`src/rtl/wb_regfile_unit_if.sv`:
```
// Write-back stage bundle: EX/MEM->WB payload, decode read ports, debug port, forward record, counter.
interface wb_regfile_unit_if #(
    parameter int unsigned DATA_W = 16,
    parameter int unsigned ADDR_W = 4,
    parameter int unsigned CNT_W  = 16
);
    logic [DATA_W-1:0] alu_result_in;
    logic [DATA_W-1:0] ld_data_in;
    logic [ADDR_W-1:0] wb_addr_in;
    logic              wr_back_sel_in;
    logic              reg_wr_in;
    logic [ADDR_W-1:0] rs1_addr_in;
    logic [ADDR_W-1:0] rs2_addr_in;
    logic [DATA_W-1:0] rs1_data_out;
    logic [DATA_W-1:0] rs2_data_out;
    logic [ADDR_W-1:0] dbg_addr_in;
    logic [DATA_W-1:0] dbg_data_out;
    logic              fwd_valid_out;
    logic [ADDR_W-1:0] fwd_addr_out;
    logic [DATA_W-1:0] fwd_data_out;
    logic [CNT_W-1:0]  commit_cnt_out;

    modport master (
        output alu_result_in, ld_data_in, wb_addr_in, wr_back_sel_in, reg_wr_in,
        output rs1_addr_in, rs2_addr_in, dbg_addr_in,
        input  rs1_data_out, rs2_data_out, dbg_data_out,
        input  fwd_valid_out, fwd_addr_out, fwd_data_out, commit_cnt_out
    );

    modport slave (
        input  alu_result_in, ld_data_in, wb_addr_in, wr_back_sel_in, reg_wr_in,
        input  rs1_addr_in, rs2_addr_in, dbg_addr_in,
        output rs1_data_out, rs2_data_out, dbg_data_out,
        output fwd_valid_out, fwd_addr_out, fwd_data_out, commit_cnt_out
    );
endinterface

```
`src/rtl/wb_regfile_unit.sv`:
```
// Write-back stage: result select, register file commit with same-cycle read bypass,
// last-write forward record and commit counter. Optional macro R0_ZERO_EN hardwires r0 to zero.
module wb_regfile_unit #(
    parameter int unsigned DATA_W = 16,
    parameter int unsigned ADDR_W = 4,
    parameter int unsigned CNT_W  = 16
) (
    input logic              clk_in,
    input logic              rst_in,
    wb_regfile_unit_if.slave bus
);
    localparam int unsigned NREG = 1 << ADDR_W;

    logic [DATA_W-1:0] regs [NREG];
    logic [DATA_W-1:0] wb_data_c;
    logic              commit_en_c;
    logic              fwd_valid;
    logic [ADDR_W-1:0] fwd_addr;
    logic [DATA_W-1:0] fwd_data;
    logic [CNT_W-1:0]  commit_cnt;

    // Commit qualification; reset also masks the bypass so reads show the cleared array.
    always_comb begin
        wb_data_c = bus.wr_back_sel_in ? bus.ld_data_in : bus.alu_result_in;
`ifdef R0_ZERO_EN
        commit_en_c = rst_in && bus.reg_wr_in && (bus.wb_addr_in != ADDR_W'(0));
`else
        commit_en_c = rst_in && bus.reg_wr_in;
`endif
    end

    always_ff @(posedge clk_in or negedge rst_in) begin
        if (!rst_in) begin
            for (int i = 0; i < int'(NREG); i++) begin
                regs[i] <= '0;
            end
        end else if (commit_en_c) begin
            regs[bus.wb_addr_in] <= wb_data_c;
        end
    end

    // Forward record and commit counter; addr/data hold when no commit.
    always_ff @(posedge clk_in or negedge rst_in) begin
        if (!rst_in) begin
            fwd_valid  <= 1'b0;
            fwd_addr   <= '0;
            fwd_data   <= '0;
            commit_cnt <= '0;
        end else begin
            fwd_valid <= commit_en_c;
            if (commit_en_c) begin
                fwd_addr   <= bus.wb_addr_in;
                fwd_data   <= wb_data_c;
                commit_cnt <= commit_cnt + CNT_W'(1);
            end
        end
    end

    // Decode read ports bypass the in-flight write; debug port shows the raw array.
    always_comb begin
        bus.rs1_data_out = regs[bus.rs1_addr_in];
        bus.rs2_data_out = regs[bus.rs2_addr_in];
        bus.dbg_data_out = regs[bus.dbg_addr_in];
        if (commit_en_c && (bus.rs1_addr_in == bus.wb_addr_in)) begin
            bus.rs1_data_out = wb_data_c;
        end
        if (commit_en_c && (bus.rs2_addr_in == bus.wb_addr_in)) begin
            bus.rs2_data_out = wb_data_c;
        end
`ifdef R0_ZERO_EN
        if (bus.rs1_addr_in == ADDR_W'(0)) bus.rs1_data_out = '0;
        if (bus.rs2_addr_in == ADDR_W'(0)) bus.rs2_data_out = '0;
        if (bus.dbg_addr_in == ADDR_W'(0)) bus.dbg_data_out = '0;
`endif
    end

    always_comb begin
        bus.fwd_valid_out  = fwd_valid;
        bus.fwd_addr_out   = fwd_addr;
        bus.fwd_data_out   = fwd_data;
        bus.commit_cnt_out = commit_cnt;
    end
endmodule

```
`src/flat_wrapper.sv`:
```
// flat-port wrapper written by rule: the top's interface ports become plain ports
module wb_regfile_unit_flat 
#(
    parameter int unsigned DATA_W = 16,
    parameter int unsigned ADDR_W = 4,
    parameter int unsigned CNT_W  = 16
)
  (clk_in, rst_in, bus_alu_result_in, bus_ld_data_in, bus_wb_addr_in, bus_wr_back_sel_in, bus_reg_wr_in, bus_rs1_addr_in, bus_rs2_addr_in, bus_dbg_addr_in, bus_rs1_data_out, bus_rs2_data_out, bus_dbg_data_out, bus_fwd_valid_out, bus_fwd_addr_out, bus_fwd_data_out, bus_commit_cnt_out);
  wb_regfile_unit_if #(.DATA_W(DATA_W), .ADDR_W(ADDR_W), .CNT_W(CNT_W)) bus_i ();
  input logic clk_in;
  input logic rst_in;
  input wire logic [$bits(bus_i.alu_result_in)-1:0] bus_alu_result_in;
  input wire logic [$bits(bus_i.ld_data_in)-1:0] bus_ld_data_in;
  input wire logic [$bits(bus_i.wb_addr_in)-1:0] bus_wb_addr_in;
  input wire logic [$bits(bus_i.wr_back_sel_in)-1:0] bus_wr_back_sel_in;
  input wire logic [$bits(bus_i.reg_wr_in)-1:0] bus_reg_wr_in;
  input wire logic [$bits(bus_i.rs1_addr_in)-1:0] bus_rs1_addr_in;
  input wire logic [$bits(bus_i.rs2_addr_in)-1:0] bus_rs2_addr_in;
  input wire logic [$bits(bus_i.dbg_addr_in)-1:0] bus_dbg_addr_in;
  output wire logic [$bits(bus_i.rs1_data_out)-1:0] bus_rs1_data_out;
  output wire logic [$bits(bus_i.rs2_data_out)-1:0] bus_rs2_data_out;
  output wire logic [$bits(bus_i.dbg_data_out)-1:0] bus_dbg_data_out;
  output wire logic [$bits(bus_i.fwd_valid_out)-1:0] bus_fwd_valid_out;
  output wire logic [$bits(bus_i.fwd_addr_out)-1:0] bus_fwd_addr_out;
  output wire logic [$bits(bus_i.fwd_data_out)-1:0] bus_fwd_data_out;
  output wire logic [$bits(bus_i.commit_cnt_out)-1:0] bus_commit_cnt_out;
  assign bus_i.alu_result_in = bus_alu_result_in;
  assign bus_i.ld_data_in = bus_ld_data_in;
  assign bus_i.wb_addr_in = bus_wb_addr_in;
  assign bus_i.wr_back_sel_in = bus_wr_back_sel_in;
  assign bus_i.reg_wr_in = bus_reg_wr_in;
  assign bus_i.rs1_addr_in = bus_rs1_addr_in;
  assign bus_i.rs2_addr_in = bus_rs2_addr_in;
  assign bus_i.dbg_addr_in = bus_dbg_addr_in;
  assign bus_rs1_data_out = bus_i.rs1_data_out;
  assign bus_rs2_data_out = bus_i.rs2_data_out;
  assign bus_dbg_data_out = bus_i.dbg_data_out;
  assign bus_fwd_valid_out = bus_i.fwd_valid_out;
  assign bus_fwd_addr_out = bus_i.fwd_addr_out;
  assign bus_fwd_data_out = bus_i.fwd_data_out;
  assign bus_commit_cnt_out = bus_i.commit_cnt_out;
  wb_regfile_unit #(.DATA_W(DATA_W), .ADDR_W(ADDR_W), .CNT_W(CNT_W)) u_core (.clk_in(clk_in), .rst_in(rst_in), .bus(bus_i));
endmodule
```
`config.mk`:
```
export PLATFORM = ihp-sg13g2
export DESIGN_NAME = wb_regfile_unit_flat
export DESIGN_NICKNAME = d
export VERILOG_FILES = /design/src/rtl/wb_regfile_unit_if.sv /design/src/rtl/wb_regfile_unit.sv /design/src/flat_wrapper.sv
export SDC_FILE = /design/constraint.sdc
export NUM_CORES = 1
export LEC_CHECK = 0
export ABC_AREA = 1
export BUFFER_PORTS_ARGS = -buffer_cell sg13g2_buf_2
export CORE_MARGIN = 30
export CORE_UTILIZATION = 35
export DETAILED_ROUTE_END_ITERATION = 6
export GPL_ROUTABILITY_DRIVEN = 1
export MAX_ROUTING_LAYER = Metal4
export PLACE_DENSITY = 0.53
export SYNTH_ARGS = -nofsm -noshare
export SYNTH_HDL_FRONTEND = slang
export SYNTH_SLANG_ARGS = --single-unit
```
`constraint.sdc`:
```
create_clock -name clk_in -period 1.8 [get_ports clk_in]
set_input_delay 0.09 -clock clk_in [delete_from_list [all_inputs] [get_ports clk_in]]
set_output_delay 0.09 -clock clk_in [all_outputs]
set_load 0.03 [all_outputs]
```
======== Yosys cells after proc, flatten, opt, wreduce, memory -nomap -nowiden ========
Index checks and enable logic that the tools add are counted.
word-level totals
  register bits ........................... 293
  input bits .............................. 52
operators by class
  $add $sub $neg .......................... 1
  magnitude comparators ................... 5
  equal/unequal tests ..................... 2
  mux-type cells .......................... 15
  bitwise gates (word level) .............. 4
  reductions and logical operators ........ 4
operators by type and width
  operator               number
  $bwmux 256             1
  $bmux 16 s4            3
  $mux 16                10
  $demux 16 s4           1
  $ge 5x5->1 const B     4
  $not 4->5              4
  $add 16x1->16 const B  1
  $eq 4x4->1             2
  $lt 5x1->1 const B     1
  $logic_and 1x1->1      4

======== Longest topological paths before layout ========
Gate-level depths: netlist of the first run.
  depth after elaboration ................. 6
  depth in mapped cells ................... 11
  gate-level depth less buffers ........... 9

======== Least setup slack after synthesis of the first run ========
OpenSTA, ideal clock, no wires.
  path kind ............................... reg2reg
  start point ............................. reg u_core.commit_cnt[1], in the netlist u_core.bus.commit_cnt_out[1]
  end point ............................... reg u_core.commit_cnt[15], in the netlist u_core.bus.commit_cnt_out[15]
  data arrival time ....................... 1.317 ns
  required time ........................... 1.674 ns
  setup slack ............................. 0.357 ns
  cell stages (with the launch flop) ...... 12
  buffers on the path ..................... 3
  cell sequence ........................... dfrbpq_1 -> buf_8 -> nand2_2 -> nor3_2 -> nand4_1 -> buf_4 -> nor3_2 -> nand3_1 -> buf_4 -> nor3_2 -> nand3_1 -> xnor2_1
between the ends
  word-level cells in the longest chain between the ends .. 1
RTL lines
  element                   line                   text
  start: declaration        wb_regfile_unit.sv:20  logic [CNT_W-1:0] commit_cnt;
  start signal: assignment  wb_regfile_unit.sv:54  commit_cnt <= commit_cnt + CNT_W'(1);
  $add 16x1->16             wb_regfile_unit.sv:54
No other way between the ends.
A chain may end at the register's enable or synchronous reset.

======== Final worst setup path of the first run ========
  start point ............................. in bus_rs2_addr_in[0]
  end point ............................... out bus_rs2_data_out[11]
between the ends
  word-level cells in the longest chain between the ends .. 5
  elaborated cells on any way between the ends .. 7
  those cells by class .................... eq/ne: 1; mux: 4; bitwise: 1; reduce/logical: 1
RTL lines
  element                                      line                   text
  start: declaration                           flat_wrapper.sv:18     input wire logic [$bits(bus_i.rs2_addr_in)-1:0] bus_rs2_addr_in;
  $not 4->5 (implied by the code)              wb_regfile_unit.sv:62  bus.rs2_data_out = regs[bus.rs2_addr_in];
  $bmux 16 s4                                  wb_regfile_unit.sv:62
  $mux 16 (implied by the code) (2 in series)  wb_regfile_unit.sv:62
  $mux 16 (*)                                  wb_regfile_unit.sv:67  if (commit_en_c && (bus.rs2_addr_in == bus.wb_addr_in)) begin
  end: declaration                             flat_wrapper.sv:21     output wire logic [$bits(bus_i.rs2_data_out)-1:0] bus_rs2_data_out;
Every way passes the cells marked *; elsewhere a longest branch is shown, timed or not. The select of a mux whose other input is x is not followed.

==> metrics, run 1 <==
Finish-stage setup viols=0; RSZ-0062 raised after global routing=no; status=completed; Synth-to-Final Area Change=15.5%; Yosys cell types=26; initial antenna violation count=1; R2R setup slack=0.26 ns; placed insts=around 3000; CP startpoint kind=primary input; # rows=82; tapcell count=0; global-route wire length before repair=around 160 mm; Slew headroom=70.6%; routed vias=~21000; die height=between 300 and 400 um; Fin Setup TNS=0 ns; Worst EP required=around 1.7 ns; max-slew violations=0; CP bufs+invs=6; Final GP Congestion=around 0.67; Critical Path End Type=primary output; Power Density=roughly 540 mW/mm^2; cell count along the critical path=11; Final nets=3029; die area=~0.14 sq mm; core area=between 0.09 and 0.1 sq mm; top_reg_cell synth=dfrbpq_1; CTS Sinks=between 200 and 300; Starting Density=approximately a third; clock buffer depth=3; most frequent CP cell=buf_2; reg2reg end=u_core.bus.commit_cnt_out[15]$_DFFE_PN0P_; vias per cell=approximately 7.1; Crit Path Max Fanout=8; placed wire-length estimate=90.8 mm; H-tree Lvls=3; Worst VDD drop=a little over 0.02 V; Layout Cells excl Fill=about 3000; R2R depth=8; WL Metal2=approximately 52 mm; routed len/inst=about 38 um; Slowest-stage cell, CP=buf_1; Skew-Pair Late Insertion Delay=0.28 ns; number of fill cells=between 6000 and 7000; number of max-cap violations=0; final wirelength=roughly 110 mm; CTS root buf=buf_16; DRT antenna net count=0; worst min path class=primary input to flip-flop; Tmin final=1.72 ns; Max Clock Freq=0.580 GHz; post-synthesis average cell area=about 13 sq um; start of the worst register-to-register path=u_core.bus.commit_cnt_out[1]$_DFFE_PN0P_; chip width=between 300 and 400 um; Worst-path clk slew=approximately 0.020 ns; IO Count=137; largest net degree at the start of global routing=9; port bufs=about 140; worst path cell trace=buf_2 > inv_1 > buf_2 > buf_1 > buf_1 > a21oi_1 > o21ai_1 > nand3_1 > nand3_1 > a22oi_1 > buf_2; drt drc=0; Cells after Synth=2600; Worst-Margin Slew=roughly 0.74 ns; delay-heaviest family, CP=buffers and inverters; Setup crit end=bus_rs2_data_out[11]; Final Skew=~0.001 ns; Critical Path Start=bus_rs2_addr_in[0]; Highest Signal Layer=Metal4; Pre-Repair DR Iteration Count=5; critical path type=primary input to primary output; vias in the first global route=roughly 20000; Synth Warn #=1; slowest cell delay on critical path=0.22 ns; Cells on Worst Hold Path=3; post-synthesis sequential area ratio=a little over two fifths; ant diodes=0; total CTS buffers=46; CTS tree=built; share of post-route cells with drive strength above 1=under 10%; pins over their fanout limit=0; Net Count, Synth=approximately 2700; number of DRC markers in iteration 0=about 1700; Leak=between 3 and 4 uW; gr ovfl total=0; total track usage=approximately 15%; Yosys reg bits=between 200 and 300; Worst Path Arrival=about 1.6 ns; Detail Route Metal3 WL=~51 mm; DR WL Metal4=10.9 mm; Setup Buffers After CTS=0; commonest cells after routing, fill and taps aside=o21ai_1 (638), nand2_1 (408), buf_1 (375); Final Hold Vio Count=0; most common cell after layout, fill and taps aside=o21ai_1; Period Utilization, post-route=~96%; Post-Syn Area=~0.034 sq mm
layout make-up:
type,count,area [sq um],share of cell area (%)
Multi-Input combinational cell,1864,16400,42.0
Timing Repair Buffer,609,5150,13.2
Clock buffer,50,2250,5.76
Sequential cell,293,14400,36.8
Inverter,163,894,2.29
where the power goes:
part | internal, uW | switching (uW)
registers | 10500 | 825
logic | 1180 | 2320
clock network | 4000 | 2120
total | 15700 | 5270
flip-flops by register name, indices dropped and copies added (netlist names):
register and flops:
u_core.bus.fwd_data_out 16, u_core.regs 256, u_core.bus.fwd_addr_out 4, u_core.bus.commit_cnt_out 16, u_core.bus.fwd_valid_out 1
kinds of logic (layout without fill, tap and decap cells):
group                  count (synthesis)  count (layout)  synth area share [%]
AO/OA/AOI/OAI                       1044            1044                  28.3
XOR/XNOR                              12              12                 0.516
buffers and inverters                443             822                  9.00
flip-flops                           293             293                  42.5
AND/OR/NAND/NOR                      808             808                  19.6
metrics by stage:
step | setup slack, ns | hold WS [ns] | utilization (%) | total power [uW] | cell area [sq um]
2_1_floorplan | 0.357 | 0.187 | - | 13300 | 33800
3_3_place_gp | 0.0304 | 0.277 | 38.2 | 14700 | 36800
3_5_place_dp | 0.00766 | 0.274 | 38.2 | 14800 | 36800
4_1_cts | 0.0384 | 0.0233 | 40.6 | 20900 | 39000
5_1_grt | 0.00385 | 0.0248 | 40.6 | 21700 | 39000
6_report | 0.0767 | 0.0737 | 40.6 | 20900 | 39000
routing by layer:
metal / GRT usage, % / vias up
Metal4: 1.49 / 0
Metal1: - / 9886
Metal2: 24.6 / 10100
Metal5: - / -
Metal3: 16.9 / 1252
worst register-to-register path, delay by kind of cell, from the launching register on:
family / cells / stage delay [ns]
DFF: 1 / 0.24
and+or+nand+nor: 7 / 1.06
xor gates and xnor gates: 1 / 0.11
worst min-delay path by stage:
stage / startpoint / endpoint
floorplan: rst_in / u_core.bus.commit_cnt_out[0]$_DFFE_PN0P_
global placement: u_core.bus.commit_cnt_out[15]$_DFFE_PN0P_ / u_core.bus.commit_cnt_out[15]$_DFFE_PN0P_
detailed placement: u_core.bus.commit_cnt_out[15]$_DFFE_PN0P_ / u_core.bus.commit_cnt_out[15]$_DFFE_PN0P_
CTS: bus_wb_addr_in[3] / u_core.bus.fwd_addr_out[3]$_DFFE_PN0P_
global route: bus_wb_addr_in[3] / u_core.bus.fwd_addr_out[3]$_DFFE_PN0P_
finish: bus_wb_addr_in[3] / u_core.bus.fwd_addr_out[3]$_DFFE_PN0P_
what timing repair did:
item                       4_1_cts  5_1_grt
setup endpoints to repair        0        8
hold buffers                     0        0
resized for setup                0        3
synth_stat cells, types with 3 or more instances:
cell / number / area share, %
nand2_1: 408 / 8.8
a21o_1: 3 / 0.11
dfrbpq_1: 293 / 43
nand2b_1: 20 / 0.54
and2_1: 39 / 1.0
a22oi_1: 33 / 1.1
buf_2: 47 / 1.3
nand3_1: 262 / 7.0
a221oi_1: 4 / 0.17
inv_1: 161 / 2.6
xnor2_1: 8 / 0.34
nor2_1: 34 / 0.73
nor3_1: 9 / 0.24
xor2_1: 4 / 0.17
nor2b_1: 8 / 0.21
nand3b_1: 20 / 0.75
nand4_1: 3 / 0.097
o21ai_1: 638 / 17
buf_1: 230 / 4.9
nor3_2: 3 / 0.15
a21oi_1: 366 / 9.8
No activity file was read; power rests on OpenSTA's default activity.
==> inputs of run 2 (changes only) <==
--- a/config.mk
+++ b/config.mk
@@ -10,4 +10,5 @@
 export CORE_MARGIN = 30
 export CORE_UTILIZATION = 35
+export CTS_CLUSTER_DIAMETER = 80
 export DETAILED_ROUTE_END_ITERATION = 6
 export GPL_ROUTABILITY_DRIVEN = 1
==> constraint.sdc (replaced) <==
create_clock -name clk_in -period 1.8 [get_ports clk_in]
set_input_delay 0.36 -clock clk_in [delete_from_list [all_inputs] [get_ports clk_in]]
set_output_delay 0.36 -clock clk_in [all_outputs]
set_load 0.03 [all_outputs]
==> run 2 against run 1 <==
  * The run now ends with setup timing unresolved
  * Worst setup slack worse by 0.14 ns
  * Fmax down 7.7%
  * Clock-buffer cell count increased by 13
  * Global-route usage rose by 0.34 points
  * Combinational power rose by 17%
  * Via count increased by 2.6%
  * First-iteration DRC count fell by 13%
  * Register-to-register slack better by 0.25 ns
  * Sequential share of layout area down 4.8 points
  * Die area unchanged
  * Flip-flop and latch count did not move
  * Largest cell class unchanged
  * Highest routed layer unchanged
==> metrics, run 2 (synthesized netlist as in run 1, its figures left out) <==
status=complete, but fails checks; failing checks=setup timing; Period Utilization, post-route=104%; CTS tree=built; Slew headroom=75.7%; RSZ-0062 raised after global routing=yes; Psw=5550 uW; die height=around 370 um; die area=roughly 0.14 sq mm; Crit Path Max Fanout=6; Skew-Pair Late Insertion Delay=a little under 0.3 ns; fin area=~0.045 sq mm; Leak=~3.5 uW; pins over their fanout limit=0; Post-DP Area=around 0.040 sq mm; Final Hold Vio Count=0; Tmin final=around 1.9 ns; Power Density=507 mW/mm^2; critical path type=primary input to primary output; final core area utilization=a little under half; most common cell after layout, fill and taps aside=o21ai_1; routed vias=between 20000 and 25000; number of DRC markers in iteration 0=~1500; tapcell count=0; final wirelength=roughly 120 mm; Max Clock Freq=approximately 0.54 GHz; port bufs=136; IO Count=137; number of max-cap violations=0; share of post-route cells with drive strength above 1=around a fifth; core area=a little under 0.1 sq mm; Pre-Repair DR Iteration Count=5; hold bufs inserted after CTS=0; commonest cells after routing, fill and taps aside=o21ai_1 (638), nand2_1 (400), a21oi_1 (342); Synth-to-Final Area Change=32.8%; chip width=371 um; Worst Path Arrival=between 1.5 and 2 ns; Biggest register=u_core.regs; total CTS buffers=51; Largest register FFs=256; DRT antenna net count=0; Final WS setup=-0.0669 ns; Final Skew=between 0.002 and 0.0025 ns; Final GP Congestion=about 0.69; Critical Path End Type=primary output; initial antenna violation count=1; gr ovfl total=0; Starting Density=roughly a third; placed wire-length estimate=between 90 and 100 mm; Sw Share=about a quarter; CTS Sinks=roughly 290; # rows=82; clock buffer depth=3; Worst EP required=between 1 and 1.5 ns; Internal Power=about 17000 uW; Fin Setup TNS=-0.264 ns; global-route wire length before repair=approximately 170 mm; Clock Power Share=between 30% and 40%; placed insts=3038; max-slew violations=0; number of fill cells=5842; routed len/inst=roughly 37 um; Finish-stage setup viols=10; total track usage=about 15%; largest net degree at the start of global routing=9; Worst-Margin Slew=between 0.6 and 0.7 ns; ant diodes=0; CTS root buf=buf_16; vias per cell=~7.0; Layout Cells excl Fill=approximately 3100; vias in the first global route=~21000; Worst-path clk slew=roughly 0.020 ns; part of the power in combinational logic=18.0%; CP startpoint kind=primary input; drt drc=0; Worst VDD drop=0.0157 V; worst min path class=flip-flop to flip-flop; H-tree Lvls=3; register share of total power=around 50%; Final nets=3162
[run 2: cell count changes in the layout (fill, tap and decap cells not counted), moves of 16 or more]
cell,delta
buf_1,-131
buf_2,+16
a21oi_1,-24
buf_4,+83
buf_8,+124
buf_16,+49
a21oi_2,+24
[run 2: stage by stage]
step                      setup slack (ns)  power (uW)  hold slack [ns]
after floorplan                      0.115       13300            0.268
after global placement              -0.255       15000            0.271
after detailed placement            -0.251       15100            0.281
after CTS                          -0.0593       22500            0.289
after global routing                -0.119       23500            0.299
final                              -0.0669       22700            0.286
[run 2: final timing paths]
| check | from | end | cells past startpoint | slack (ns) |
|---|---|---|---|---|
| max | bus_rs1_addr_in[2] | bus_rs1_data_out[7] | 9 | -0.07 |
| min | u_core.regs[252]$_DFFE_PN0P_ | u_core.regs[252]$_DFFE_PN0P_ | 2 | 0.29 |
| max reg2reg | u_core.bus.commit_cnt_out[1]$_DFFE_PN0P_ | u_core.bus.commit_cnt_out[15]$_DFFE_PN0P_ | 8 | 0.51 |
| min reg2reg | u_core.regs[252]$_DFFE_PN0P_ | u_core.regs[252]$_DFFE_PN0P_ | 2 | 0.29 |
| max in group asynchronous | rst_in | u_core.regs[157]$_DFFE_PN0P_ | 6 | 0.31 |
| min in group asynchronous | rst_in | u_core.regs[178]$_DFFE_PN0P_ | 2 | 0.39 |
[run 2: timing repair]
action / in CTS / in global routing
pin swaps: 47 / 57
endpoints found under the setup margin: 48 / 45
gates resized for setup: 131 / 120
gates cloned: 0 / 0
setup buffers: 12 / 8
[run 2: metal layers]
layer / part of all wire, % / routed length (um) / vias to the layer above / global-route usage [%]
Metal5: 0 / 0 / - / -
Metal4: 7.1 / 8270 / 0 / 0.666
Metal2: 48 / 56600 / 10500 / 26.2
Metal3: 45 / 52100 / 1076 / 17.2
Metal1: - / - / 10200 / -
[run 2: worst max-delay path, stage by stage]
cell and delay (ns):
buf_16 0.06, buf_8 0.07, xor2_1 0.09, a221oi_1 0.12
nand2_2 0.13, buf_8 0.12, buf_8 0.08, o21ai_1 0.26
buf_2 0.20
[run 2: cell type report]
type | count | area (sq um) | share of cell area (%)
Clock buffer | 63 | 2810 | 6.28
Clock inverter | 9 | 58.1 | 0.129
Inverter | 163 | 949 | 2.12
Multi-Input combinational cell | 1864 | 16500 | 36.9
Sequential cell | 293 | 14400 | 32.0
Timing Repair Buffer | 737 | 10100 | 22.6
[run 2: power by group through the flow]
stage / Sequential, uW / Combinational, uW / Clock, uW
floorplan: 11100 / 2120 / 0
global placement: 11300 / 3680 / 0
detailed placement: 11400 / 3740 / 0
CTS: 11300 / 3910 / 7320
global route: 11400 / 4480 / 7580
finish: 11300 / 4090 / 7310
